`config.mk`:
```
export PLATFORM = ihp-sg13g2
export DESIGN_NAME = payload_packer
export DESIGN_NICKNAME = d
export VERILOG_FILES = /design/src/rtl/payload_packer.sv
export SDC_FILE = /design/constraint.sdc
export NUM_CORES = 1
export LEC_CHECK = 0
export BUFFER_PORTS_ARGS = -buffer_cell sg13g2_buf_2
export CAP_MARGIN = 20
export CELL_PAD_IN_SITES_DETAIL_PLACEMENT = 0
export CELL_PAD_IN_SITES_GLOBAL_PLACEMENT = 1
export CORE_ASPECT_RATIO = 1.5
export CORE_MARGIN = 25
export CORE_UTILIZATION = 54
export DETAILED_ROUTE_END_ITERATION = 8
export HOLD_SLACK_MARGIN = 0.12
export PLACE_DENSITY_LB_ADDON = 0.1
export SYNTH_ARGS = -nofsm -noshare
export SYNTH_HDL_FRONTEND = slang
export SYNTH_SLANG_ARGS = --single-unit
```
`constraint.sdc`:
```
create_clock -name clk -period 2.55 [get_ports clk]
set_clock_uncertainty 0.1 [all_clocks]
set_input_delay 0.255 -clock clk [delete_from_list [all_inputs] [get_ports clk]]
set_output_delay 0.255 -clock clk [all_outputs]
set_load 0.005 [all_outputs]
```
`src/rtl/payload_packer.sv`:
```
// payload_packer: packs each contiguous in_valid burst (one frame) MSB-first
// into DW-bit words, tags the final word of the frame with last/nbits, and
// queues words in a DEPTH-entry show-ahead FIFO with a valid/ready output.
//
// Ports:
//   clk, rst           rising-edge clock, asynchronous active-low reset
//   in_valid, in_bit   gated serial stream from the upstream stage
//   out_valid/ready    FIFO head handshake
//   out_data/last/nbits  head word (left-aligned), last-of-frame flag, bit count
//   frame_done         one-cycle pulse after a frame's last word is queued
//   frame_bits         saturating bit count of the most recent frame
//   overflow           sticky: a word was dropped on a full FIFO
module payload_packer #(
    parameter int unsigned DW    = 8,
    parameter int unsigned DEPTH = 4,
    parameter int unsigned CNTW  = 8
) (
    input  logic                      clk,
    input  logic                      rst,
    input  logic                      in_valid,
    input  logic                      in_bit,
    output logic                      out_valid,
    input  logic                      out_ready,
    output logic [DW-1:0]             out_data,
    output logic                      out_last,
    output logic [$clog2(DW+1)-1:0]   out_nbits,
    output logic                      frame_done,
    output logic [CNTW-1:0]           frame_bits,
    output logic                      overflow
);

    localparam int unsigned NBW = $clog2(DW + 1);
    localparam int unsigned AW  = $clog2(DEPTH);
    localparam int unsigned PW  = AW + 1;
    localparam int unsigned EW  = DW + 1 + NBW;

    typedef enum logic {IDLE, COLLECT} state_t;

    state_t            state, state_d;
    logic [DW-1:0]     shreg, shreg_d;
    logic [NBW-1:0]    cnt, cnt_d;
    logic              stage_valid, stage_valid_d;
    logic [DW-1:0]     stage_data, stage_data_d;
    logic [CNTW-1:0]   fcnt, fcnt_d;
    logic              frame_done_d;
    logic [CNTW-1:0]   frame_bits_d;
    logic              push;
    logic [EW-1:0]     push_word;
    logic [DW-1:0]     shifted;
    logic [NBW-1:0]    cnt_inc;

    logic [PW-1:0]     wr_ptr, rd_ptr, wr_ptr_d, rd_ptr_d;
    logic [EW-1:0]     mem [DEPTH];
    logic              full, pop, do_write;
    logic [EW-1:0]     head_d;

    // Frame FSM, bit accumulation and word staging; at most one push per edge.
    always_comb begin
        state_d       = state;
        shreg_d       = shreg;
        cnt_d         = cnt;
        stage_valid_d = stage_valid;
        stage_data_d  = stage_data;
        fcnt_d        = fcnt;
        frame_done_d  = 1'b0;
        frame_bits_d  = frame_bits;
        push          = 1'b0;
        push_word     = '0;
        shifted       = {shreg[DW-2:0], in_bit};
        cnt_inc       = cnt + NBW'(1);
        case (state)
            IDLE: begin
                if (in_valid) begin
                    state_d = COLLECT;
                    shreg_d = DW'(in_bit);
                    cnt_d   = NBW'(1);
                    fcnt_d  = CNTW'(1);
                end
            end
            COLLECT: begin
                if (in_valid) begin
                    // A staged word is only known to be non-final once another bit arrives.
                    if (stage_valid) begin
                        push          = 1'b1;
                        push_word     = {stage_data, 1'b0, NBW'(DW)};
                        stage_valid_d = 1'b0;
                    end
                    if (fcnt != '1) begin
                        fcnt_d = fcnt + CNTW'(1);
                    end
                    if (cnt_inc == NBW'(DW)) begin
                        stage_valid_d = 1'b1;
                        stage_data_d  = shifted;
                        shreg_d       = '0;
                        cnt_d         = '0;
                    end else begin
                        shreg_d = shifted;
                        cnt_d   = cnt_inc;
                    end
                end else begin
                    push          = 1'b1;
                    state_d       = IDLE;
                    frame_done_d  = 1'b1;
                    frame_bits_d  = fcnt;
                    shreg_d       = '0;
                    cnt_d         = '0;
                    stage_valid_d = 1'b0;
                    // Either a full word is staged or the shift register holds 1..DW-1 bits.
                    if (stage_valid) begin
                        push_word = {stage_data, 1'b1, NBW'(DW)};
                    end else begin
                        push_word = {DW'(shreg << (NBW'(DW) - cnt)), 1'b1, cnt};
                    end
                end
            end
            default: state_d = IDLE;
        endcase
    end

    // FIFO pointer update and next head word for the registered show-ahead outputs.
    always_comb begin
        full     = (wr_ptr[AW] != rd_ptr[AW]) && (wr_ptr[AW-1:0] == rd_ptr[AW-1:0]);
        pop      = out_valid & out_ready;
        do_write = push & (~full | pop);
        wr_ptr_d = wr_ptr + PW'(do_write);
        rd_ptr_d = rd_ptr + PW'(pop);
        if (wr_ptr_d == rd_ptr_d) begin
            head_d = '0;
        end else if (do_write && (rd_ptr_d[AW-1:0] == wr_ptr[AW-1:0])) begin
            // The word being written this edge becomes the head.
            head_d = push_word;
        end else begin
            head_d = mem[rd_ptr_d[AW-1:0]];
        end
    end

    // State register.
    always_ff @(posedge clk or negedge rst) begin
        if (!rst) begin
            state <= IDLE;
        end else begin
            state <= state_d;
        end
    end

    // Datapath, FIFO pointers and registered outputs.
    always_ff @(posedge clk or negedge rst) begin
        if (!rst) begin
            shreg       <= '0;
            cnt         <= '0;
            stage_valid <= 1'b0;
            stage_data  <= '0;
            fcnt        <= '0;
            frame_done  <= 1'b0;
            frame_bits  <= '0;
            wr_ptr      <= '0;
            rd_ptr      <= '0;
            out_valid   <= 1'b0;
            out_data    <= '0;
            out_last    <= 1'b0;
            out_nbits   <= '0;
            overflow    <= 1'b0;
        end else begin
            shreg       <= shreg_d;
            cnt         <= cnt_d;
            stage_valid <= stage_valid_d;
            stage_data  <= stage_data_d;
            fcnt        <= fcnt_d;
            frame_done  <= frame_done_d;
            frame_bits  <= frame_bits_d;
            wr_ptr      <= wr_ptr_d;
            rd_ptr      <= rd_ptr_d;
            out_valid   <= (wr_ptr_d != rd_ptr_d);
            {out_data, out_last, out_nbits} <= head_d;
            overflow    <= overflow | (push & full & ~pop);
        end
    end

    // FIFO storage; contents are don't-care until written.
    always_ff @(posedge clk) begin
        if (do_write) begin
            mem[wr_ptr[AW-1:0]] <= push_word;
        end
    end

endmodule

```
==> results of run 1 <==
cells in the mapped netlist:
library cell / number / share of area (%)
xnor2_1: 9 / 1.3
buf_4: 2 / 0.30
a22oi_1: 12 / 1.3
nand2_1: 37 / 2.7
dfrbpq_1: 112 / 56
and2_1: 13 / 1.2
nor4_1: 2 / 0.22
buf_8: 4 / 0.96
nor4_2: 2 / 0.44
xor2_1: 5 / 0.74
and4_1: 2 / 0.30
tiehi: 1 / 0.074
or2_1: 1 / 0.092
buf_1: 25 / 1.8
o21ai_1: 25 / 2.3
a21o_1: 4 / 0.52
mux4_1: 17 / 6.6
a21oi_1: 33 / 3.1
buf_2: 8 / 0.74
or3_1: 2 / 0.26
and3_2: 1 / 0.13
nand3_1: 6 / 0.55
nor2_1: 37 / 2.7
inv_2: 1 / 0.074
inv_1: 22 / 1.2
nor3_1: 6 / 0.55
nand3b_1: 1 / 0.13
nand2b_1: 16 / 1.5
nor2b_1: 6 / 0.55
mux2_1: 58 / 11
a221oi_1: 2 / 0.30
nand4_1: 5 / 0.55
flip-flops by register name, indices dropped and copies added (netlist names):
signal       count
cnt              4
fcnt             8
frame_bits       8
frame_done       1
mem             52
out_data         8
out_last         1
out_nbits        4
out_valid        1
overflow         1
rd_ptr           3
shreg            8
stage_data       8
stage_valid      1
state            1
wr_ptr           3
repair_timing:
action                                 CTS  global route
endpoints found under the hold margin    9             0
setup buffers                            0             0
hold buffers                             3             0
worst max-delay path: stages:
cell and delay, ns:
dlygate4sd3_1 0.34, buf_2 0.08, inv_2 0.07, o21ai_1 0.42, nor3_1 0.19, xor2_1 0.15
nor4_2 0.32, buf_1 0.20, a21oi_1 0.06
stage by stage:
stage                     instance area (um^2)  utilization [%]  std cells  setup slack [ns]
final                                    11200             62.8        579             0.523
after floorplan                          10200                -        528             0.921
after CTS                                11200             62.8        579             0.537
after global placement                   10400             58.3        559             0.614
after global routing                     11200             62.8        579             0.388
after detailed placement                 10400             58.3        559             0.570
cells by family (layout without fill, tap and decap cells):
| logic type | after synthesis | after routing | synth area share (%) |
|---|---|---|---|
| xor+xnor | 14 | 14 | 2.07 |
| simple gates | 137 | 137 | 11.9 |
| flops | 112 | 112 | 55.9 |
| mux | 75 | 75 | 17.3 |
| compound gates | 76 | 76 | 7.50 |
| buf+inv | 62 | 113 | 5.14 |
| other cells | 1 | 52 | 0.0740 |
layout make-up:
cell class	count	area [um^2]	area share [%]
flip-flops and latches	112	5490	49.1
tie cells	52	377	3.38
inverters	23	127	1.14
repair buffers	73	611	5.48
clock buffers	17	749	6.71
multi-input cells	302	3810	34.1
final timing paths:
check / start / to / depth (start not counted)
setup / recovery: in_valid / out_data[4]$_DFF_PN0_ / 9
hold / removal: out_ready / rd_ptr[2]$_DFF_PN0_ / 3
setup reg to reg: out_valid$_DFF_PN0_ / out_nbits[3]$_DFF_PN0_ / 8
hold reg to reg: overflow$_DFF_PN0_ / overflow$_DFF_PN0_ / 1
max in group asynchronous: rst / stage_data[6]$_DFFE_PN0P_ / 5
min in group asynchronous: rst / fcnt[5]$_DFFE_PN0P_ / 2
power by group:
group          total [mW]  internal (mW)  switching, mW
Clock                1.41          0.938          0.467
Combinational        1.18          0.682          0.496
Sequential           2.99           2.85          0.144
routing by layer:
metal	global-route usage, %	part of all wire, %	wire (um)	vias up
Metal1	-	-	-	1909
Metal2	18.1	58	9100	1630
Metal3	8.71	38	5980	56
Metal4	0.0800	3.2	495	0
Metal5	0	0	0	-
==> results.yml, run 1 <==
sta:
  rsz0062_at_grt: "false"
  setup_tns_ns: 0
  worst_slew_pin_slew_ns: 0.508
  timing.final.crit_period_ns: 2.03
  setup_viol: 0
  finalCritPeriodShare_pct: 79.5
  final_max_slew_viol_count: 0
  max-slew-margin-rel_pct: 79.8
  hold_slack_ns: 0.168
  fmax_ghz: 0.493
  hold_violations: 0
  drv_fanout: 1
place:
  gp_congestion: 0.494
  dp_hpwl_mm: 12.1
  port_buffers: 28
worst_setup_path:
  cp-start-kind: "input port"
  end_kind: "flip-flop"
  worst-r2r-setup-slack_ns: 0.70
  crit_fanout: 8
  critPathArrivalTime_ns: 2.10
  cp.required_ns: 2.62
  critPathKind: "in2reg"
job:
  max_cap_violations: 0
cts:
  tritoncts: "built"
  cts_root_buf: "buf_8"
  cts.repair.resized: 0
  cts.sinks: 112
  clk_pin_slew_worst_paths_ns: 0.03
  clk_path_buf_depth: 2
  htreeDepth: 4
  cts_buffers: 17
  clk_latency_ns: 0.30
cells_and_area:
  final_common_cell: "dfrbpq_1"
  n_fill_cell: 861
  area_delta_synth_final_pct: 13.8
  antenna_cells: 0
  nets: 586
  final_cell_mix: "dfrbpq_1 (112), mux2_1 (58), tiehi (52), buf_1 (40)"
  layout-drive-gt1-share_pct: 8.81
yosys:
  avgSynthCellArea_um2: 20.6
  ys_seq_elements: 112
  syn_inst: 477
  yosysSeqAreaShare_pct: 55.9
  synth_cell_types: 32
  ys_warn_count: 1
  netlist_area_mm2: 0.00981
global_route:
  grt.overflow.total: 0
  grt_pass1_wl_mm: 24.7
  grt_max_degree: 17
  grtUsageTotal_pct: 6.42
  grt_pass1_vias: 3677
  antenna_found_initial: 0
routing:
  drc: 0
  wl_mm: 15.6
  ant_nets: 0
  firstDrtPassIters: 4
  vias: 3595
  drt_iter0_drc: 178
  vias_per_cell: 6.21
  routedWlPerCell_um: 26.9
worst_hold_path:
  min_path_type: "in2reg"
floorplan:
  dieArea_mm2: 0.0344
  fp.dieW_um: 160
  fp.dieH_um: 215
  io_pins: 29
  core-area_mm2: 0.0178
  taps: 0
  initial_core_util_pct: 55.2
  placementRows: 43
power:
  powerDensity_mw_per_mm2: 500
  peakVddDrop_mv: 7.44
  power_mw: 5.58
  power.leakage_nw: 483
run_status:
  status: "finished, violations left"
  violations: "fanout limit"
No activity file was read; power rests on OpenSTA's default activity.
==> inputs of run 2 (changes only) <==
--- a/config.mk
+++ b/config.mk
@@ -11,7 +11,7 @@
 export CELL_PAD_IN_SITES_GLOBAL_PLACEMENT = 1
 export CORE_ASPECT_RATIO = 1.5
 export CORE_MARGIN = 25
-export CORE_UTILIZATION = 54
+export CORE_UTILIZATION = 51
 export DETAILED_ROUTE_END_ITERATION = 8
 export HOLD_SLACK_MARGIN = 0.12
 export PLACE_DENSITY_LB_ADDON = 0.1
==> constraint.sdc (replaced) <==
create_clock -name clk -period 2.1 [get_ports clk]
set_clock_uncertainty 0.1 [all_clocks]
set_input_delay 0.21 -clock clk [delete_from_list [all_inputs] [get_ports clk]]
set_output_delay 0.21 -clock clk [all_outputs]
set_load 0.005 [all_outputs]
==> run 2 against run 1 <==
  * The flow still finishes with violations (fanout limit)
  * Global-route usage fell by 0.24 points
  * Critical path type unchanged
  * Cell count rose by 1.4%
  * Design area rose by 0.73%
  * Non-clock buffer count rose by 8
  * Setup slack got worse by 0.26 ns
  * Critical endpoint is now out_data[5]$_DFF_PN0_
  * Power rose by 22%
  * Combinational power rose by 23%
  * Sequential cell count did not move
  * Routed wire length rose by 0.77%
==> results.yml, run 2 (synthesized netlist as in run 1, its figures left out) <==
run_status:
  status: "finished, violations left"
  violations: "fanout limit"
sta:
  max-slew-margin-rel_pct: 82.9
  setup_tns_ns: 0
  setup_viol: 0
  worst_slew_pin_slew_ns: 0.429
  hold_violations: 0
  fmax_ghz: 0.544
  finalCritPeriodShare_pct: 87.5
  drv_fanout: 1
  hold_slack_ns: 0.170
  timing.final.crit_period_ns: 1.84
  rsz0062_at_grt: "false"
  finalWorstSetupSlack_ns: 0.262
  final_max_slew_viol_count: 0
routing:
  firstDrtPassIters: 4
  dr_wl_metal3_mm: 6.15
  ant_nets: 0
  drc: 0
  highest_layer: "Metal4"
  vias_per_cell: 6.19
  wl_metal4_um: 446
  routedWlPerCell_um: 26.7
  vias: 3635
  drt_iter0_drc: 146
  wl_mm: 15.7
  wl_metal2_mm: 9.10
worst_setup_path:
  rr_worst_depth: 7
  startpoint: "out_ready"
  cp.required_ns: 2.17
  crit_fanout: 8
  r2r-end: "out_data[5]$_DFF_PN0_"
  end_kind: "flip-flop"
  cp-start-kind: "input port"
  critPathKind: "in2reg"
  worst-r2r-setup-slack_ns: 0.36
  critPathArrivalTime_ns: 1.90
  r2r_start: "wr_ptr[1]$_DFF_PN0_"
cts:
  clk_path_buf_depth: 2
  cts_root_buf: "buf_8"
  htreeDepth: 4
  clk_latency_ns: 0.30
  tritoncts: "built"
  clk_pin_slew_worst_paths_ns: 0.03
  cts.sinks: 112
  cts_buffers: 17
floorplan:
  fp.dieW_um: 163
  dieArea_mm2: 0.0359
  initial_core_util_pct: 52.3
  fp.dieH_um: 220
  core-area_mm2: 0.0188
  taps: 0
  placementRows: 44
  io_pins: 29
global_route:
  antenna_found_initial: 0
  grt.overflow.total: 0
  grt_pass1_vias: 3684
  grtUsageTotal_pct: 6.17
  grt_max_degree: 17
  grt_pass1_wl_mm: 24.4
job:
  max_cap_violations: 0
power:
  power.leakage_nw: 540
  pwr-share-comb_pct: 21.3
  power_frac_clock_pct: 25.3
  p_sw_share_pct: 20.0
  peakVddDrop_mv: 8.82
  powerDensity_mw_per_mm2: 604
  seqPwrFrac_pct: 53.4
  cellInternalPower_mw: 5.43
  p_switching_mw: 1.36
place:
  dp_slack_ns: 0.161
  port_buffers: 28
  dp_hpwl_mm: 12.1
  gp_congestion: 0.497
  place_inst: 564
worst_hold_path:
  min_path_type: "in2async"
cells_and_area:
  nets: 594
  final_common_cell: "dfrbpq_1"
  area_delta_synth_final_pct: 14.6
  final_cell_mix: "dfrbpq_1 (112), mux2_1 (58), tiehi (52), buf_1 (47)"
  final_util_pct: 59.9
  fin_cells: 587
  antenna_cells: 0
  layout-drive-gt1-share_pct: 9.03
  largest_reg_flops: 52
[run 2: changes by cell type in the layout (fill, tap and decap cells not counted), sizes merged]
cell and change:
buf +8
[run 2: power groups by stage]
stage / Clock (mW) / Sequential (mW) / Combinational, mW
detailed placement: 0 / 3.65 / 1.45
finish: 1.72 / 3.63 / 1.45
floorplan: 0 / 3.59 / 1.23
global placement: 0 / 3.65 / 1.42
CTS: 1.75 / 3.63 / 1.45
global route: 1.83 / 3.66 / 1.57
[run 2: final cells by class]
type,instances,area [um^2]
Clock buffer,17,749
Tie cell,52,377
Inverter,23,127
Sequential cell,112,5490
Fill cell,939,7520
Multi-Input combinational cell,302,3820
Timing Repair Buffer,81,686
[run 2: through the flow]
step	power, mW	area (um^2)
floorplan	4.83	10200
global placement	5.07	10400
global route	7.05	11200
finish	6.80	11200
detailed placement	5.10	10400
CTS	6.83	11200
[run 2: what timing repair did]
action | 4_1_cts | 5_1_grt
hold endpoints to repair | 6 | 0
setup buffers | 0 | 3
setup endpoints to repair | 0 | 8
resized for setup | 0 | 1
hold buffers | 3 | 0
[run 2: worst max-delay path by stage]
stage / depth (start not counted) / slack (ns) / endpoint
2_1_floorplan: 10 / 0.51 / out_data[4]$_DFF_PN0_
3_3_place_gp: 8 / 0.26 / out_data[5]$_DFF_PN0_
3_5_place_dp: 8 / 0.16 / out_data[5]$_DFF_PN0_
4_1_cts: 9 / 0.12 / out_data[5]$_DFF_PN0_
5_1_grt: 9 / 0.15 / out_data[5]$_DFF_PN0_
6_report: 9 / 0.26 / out_data[5]$_DFF_PN0_
[run 2: per-layer routing]
metal,track usage [%],vias to the layer above
Metal5,0,-
Metal3,8.40,62
Metal2,17.1,1640
Metal4,0.189,0
Metal1,-,1933
[run 2: critical path, cell delays in order]
cell and delay, ns:
dlygate4sd3_1 0.36, buf_2 0.08, nand2_1 0.06, xor2_1 0.20, xnor2_1 0.21, mux2_1 0.21
nor4_2 0.30, buf_2 0.22, a21oi_1 0.05
==> inputs of run 3 (changes only) <==
--- a/config.mk
+++ b/config.mk
@@ -11,10 +11,11 @@
 export CELL_PAD_IN_SITES_GLOBAL_PLACEMENT = 1
 export CORE_ASPECT_RATIO = 1.5
 export CORE_MARGIN = 25
-export CORE_UTILIZATION = 51
+export CORE_UTILIZATION = 48
 export DETAILED_ROUTE_END_ITERATION = 8
 export HOLD_SLACK_MARGIN = 0.12
 export PLACE_DENSITY_LB_ADDON = 0.1
+export RECOVER_POWER = 50
 export SYNTH_ARGS = -nofsm -noshare
 export SYNTH_HDL_FRONTEND = slang
 export SYNTH_SLANG_ARGS = --single-unit
==> run 3 against run 2 <==
  * The run still ends with fanout limit unresolved
  * Sequential cell count unchanged
  * Sequential power about the same
  * Via count increased by 0.28%
  * Design area decreased by 0.76%
  * Die area increased by 4.6%
  * First-iteration DRC count decreased by 0.68%
  * Routed wire length increased by 2.9%
  * Global-route usage decreased by 0.17 points
==> results.yml, run 3 (synthesized netlist as in run 1, its figures left out) <==
sta:
  finalWorstSetupSlack_ns: 0.250
  worst_slew_pin_slew_ns: 0.413
  fmax_ghz: 0.540
  timing.final.crit_period_ns: 1.85
  finalCritPeriodShare_pct: 88.1
  setup_viol: 0
  setup_tns_ns: 0
  drv_fanout: 1
  rsz0062_at_grt: "false"
  hold_violations: 0
  max-slew-margin-rel_pct: 83.5
  final_max_slew_viol_count: 0
floorplan:
  fp.dieW_um: 167
  dieArea_mm2: 0.0375
  taps: 0
  io_pins: 29
  fp.dieH_um: 225
  core-area_mm2: 0.0198
  initial_core_util_pct: 49.7
  placementRows: 45
routing:
  wl_mm: 16.1
  vias_per_cell: 6.25
  ant_nets: 0
  firstDrtPassIters: 4
  drt_iter0_drc: 145
  vias: 3645
  routedWlPerCell_um: 27.7
  drc: 0
worst_setup_path:
  slowest_delay_ns: 0.35
  end_kind: "flip-flop"
  crit_path_frequent_cell: "buf_1"
  rr_worst_depth: 7
  crit_fanout: 7
  cp_top_family: "buffers and inverters"
  path_depth: 10
  cp-start-kind: "input port"
  critPathKind: "in2reg"
  crit_chain: "dlygate4sd3_1 > buf_1 > inv_2 > o21ai_1 > buf_1 > nor2_1 > mux2_1 > nor4_2 > buf_1 > a21oi_1"
  cp.required_ns: 2.17
  crit_buf_inv: 5
  crit_path_top_delay_cell: "dlygate4sd3_1"
  critPathArrivalTime_ns: 1.92
global_route:
  grt_max_degree: 17
  grt_pass1_wl_mm: 25.5
  grt_pass1_vias: 3830
  grt.overflow.total: 0
  antenna_found_initial: 0
  grtUsageTotal_pct: 6.00
cells_and_area:
  n_fill_cell: 1042
  final_common_cell: "dfrbpq_1"
  antenna_cells: 0
  area_delta_synth_final_pct: 13.8
  final_cell_mix: "dfrbpq_1 (112), buf_1 (70), mux2_1 (58), tiehi (52)"
  layout-drive-gt1-share_pct: 4.29
  finalInstanceArea_mm2: 0.0112
  nets: 590
  largest_reg_flops: 52
cts:
  clk_latency_ns: 0.30
  cts_root_buf: "buf_8"
  tritoncts: "built"
  htreeDepth: 4
  cts.sinks: 112
  clk_path_buf_depth: 2
  clk_pin_slew_worst_paths_ns: 0.03
  cts_buffers: 17
power:
  peakVddDrop_mv: 9.37
  powerDensity_mw_per_mm2: 609
  cellInternalPower_mw: 5.42
  power.leakage_nw: 602
  pwr-share-comb_pct: 21.3
  p_sw_share_pct: 20.3
  p_switching_mw: 1.38
  seqPwrFrac_pct: 53.4
  power_frac_clock_pct: 25.3
place:
  dp_hpwl_mm: 12.3
  port_buffers: 28
  gp_congestion: 0.475
  dp_slack_ns: 0.204
  place_area_mm2: 0.0104
run_status:
  status: "finished, violations left"
  violations: "fanout limit"
worst_hold_path:
  min_path_type: "reg2reg"
  hold_depth: 1
job:
  max_cap_violations: 0
run 3: power groups by stage:
stage	combinational, mW	clock (mW)	sequential (mW)
global placement	1.46	0	3.65
finish	1.45	1.72	3.63
floorplan	1.23	0	3.59
global route	1.59	1.82	3.66
detailed placement	1.47	0	3.66
CTS	1.49	1.74	3.63
run 3: worst paths after layout:
kind | start | end | slack (ns)
setup reg to reg | wr_ptr[1]$_DFF_PN0_ | mem[1][12]$_DFFE_PP_ | 0.39
max in group asynchronous | rst | out_data[6]$_DFF_PN0_ | 0.86
hold / removal | overflow$_DFF_PN0_ | overflow$_DFF_PN0_ | 0.18
setup / recovery | in_valid | out_data[1]$_DFF_PN0_ | 0.25
hold reg to reg | overflow$_DFF_PN0_ | overflow$_DFF_PN0_ | 0.18
min in group asynchronous | rst | frame_bits[7]$_DFFE_PN0P_ | 0.47
run 3: through the flow:
stage	util (%)	hold WS, ns	cells	power (mW)
after floorplan	-	0.142	528	4.83
after global placement	52.6	0.173	562	5.11
after detailed placement	52.6	0.183	562	5.13
after CTS	56.7	0.192	583	6.86
after global routing	56.5	0.196	583	7.07
final	56.5	0.184	583	6.80
run 3: cell type report:
class                      instances  area [um^2]  area share, %
tie                               52          377           3.38
multi-input combinational        302         3820           34.2
clock buffer                      17          749           6.71
timing repair buffer              77          601           5.38
sequential                       112         5490           49.2
inverter                          23          127           1.14
run 3: routing by layer:
layer | global-route usage [%] | vias up | routed length, um
Metal5 | 0 | - | 0
Metal4 | 0.0471 | 0 | 151
Metal3 | 8.81 | 33 | 6640
Metal2 | 15.9 | 1701 | 9360
Metal1 | - | 1911 | -
run 3: timing repair:
item	CTS	global route
gates resized for setup	0	1
setup buffers	0	0
hold buffers	4	0
setup endpoints to repair	0	12
hold endpoints to repair	10	0
run 3: worst reg2reg max path: cells and delay by family, from the launching register on:
kind                      cells  stage delay, ns
and+or+nand+nor               3            0.62
buffers and inverters         2            0.34
DFF                           1            0.27
muxes                         1            0.17
xor gates and xnor gates      1            0.10
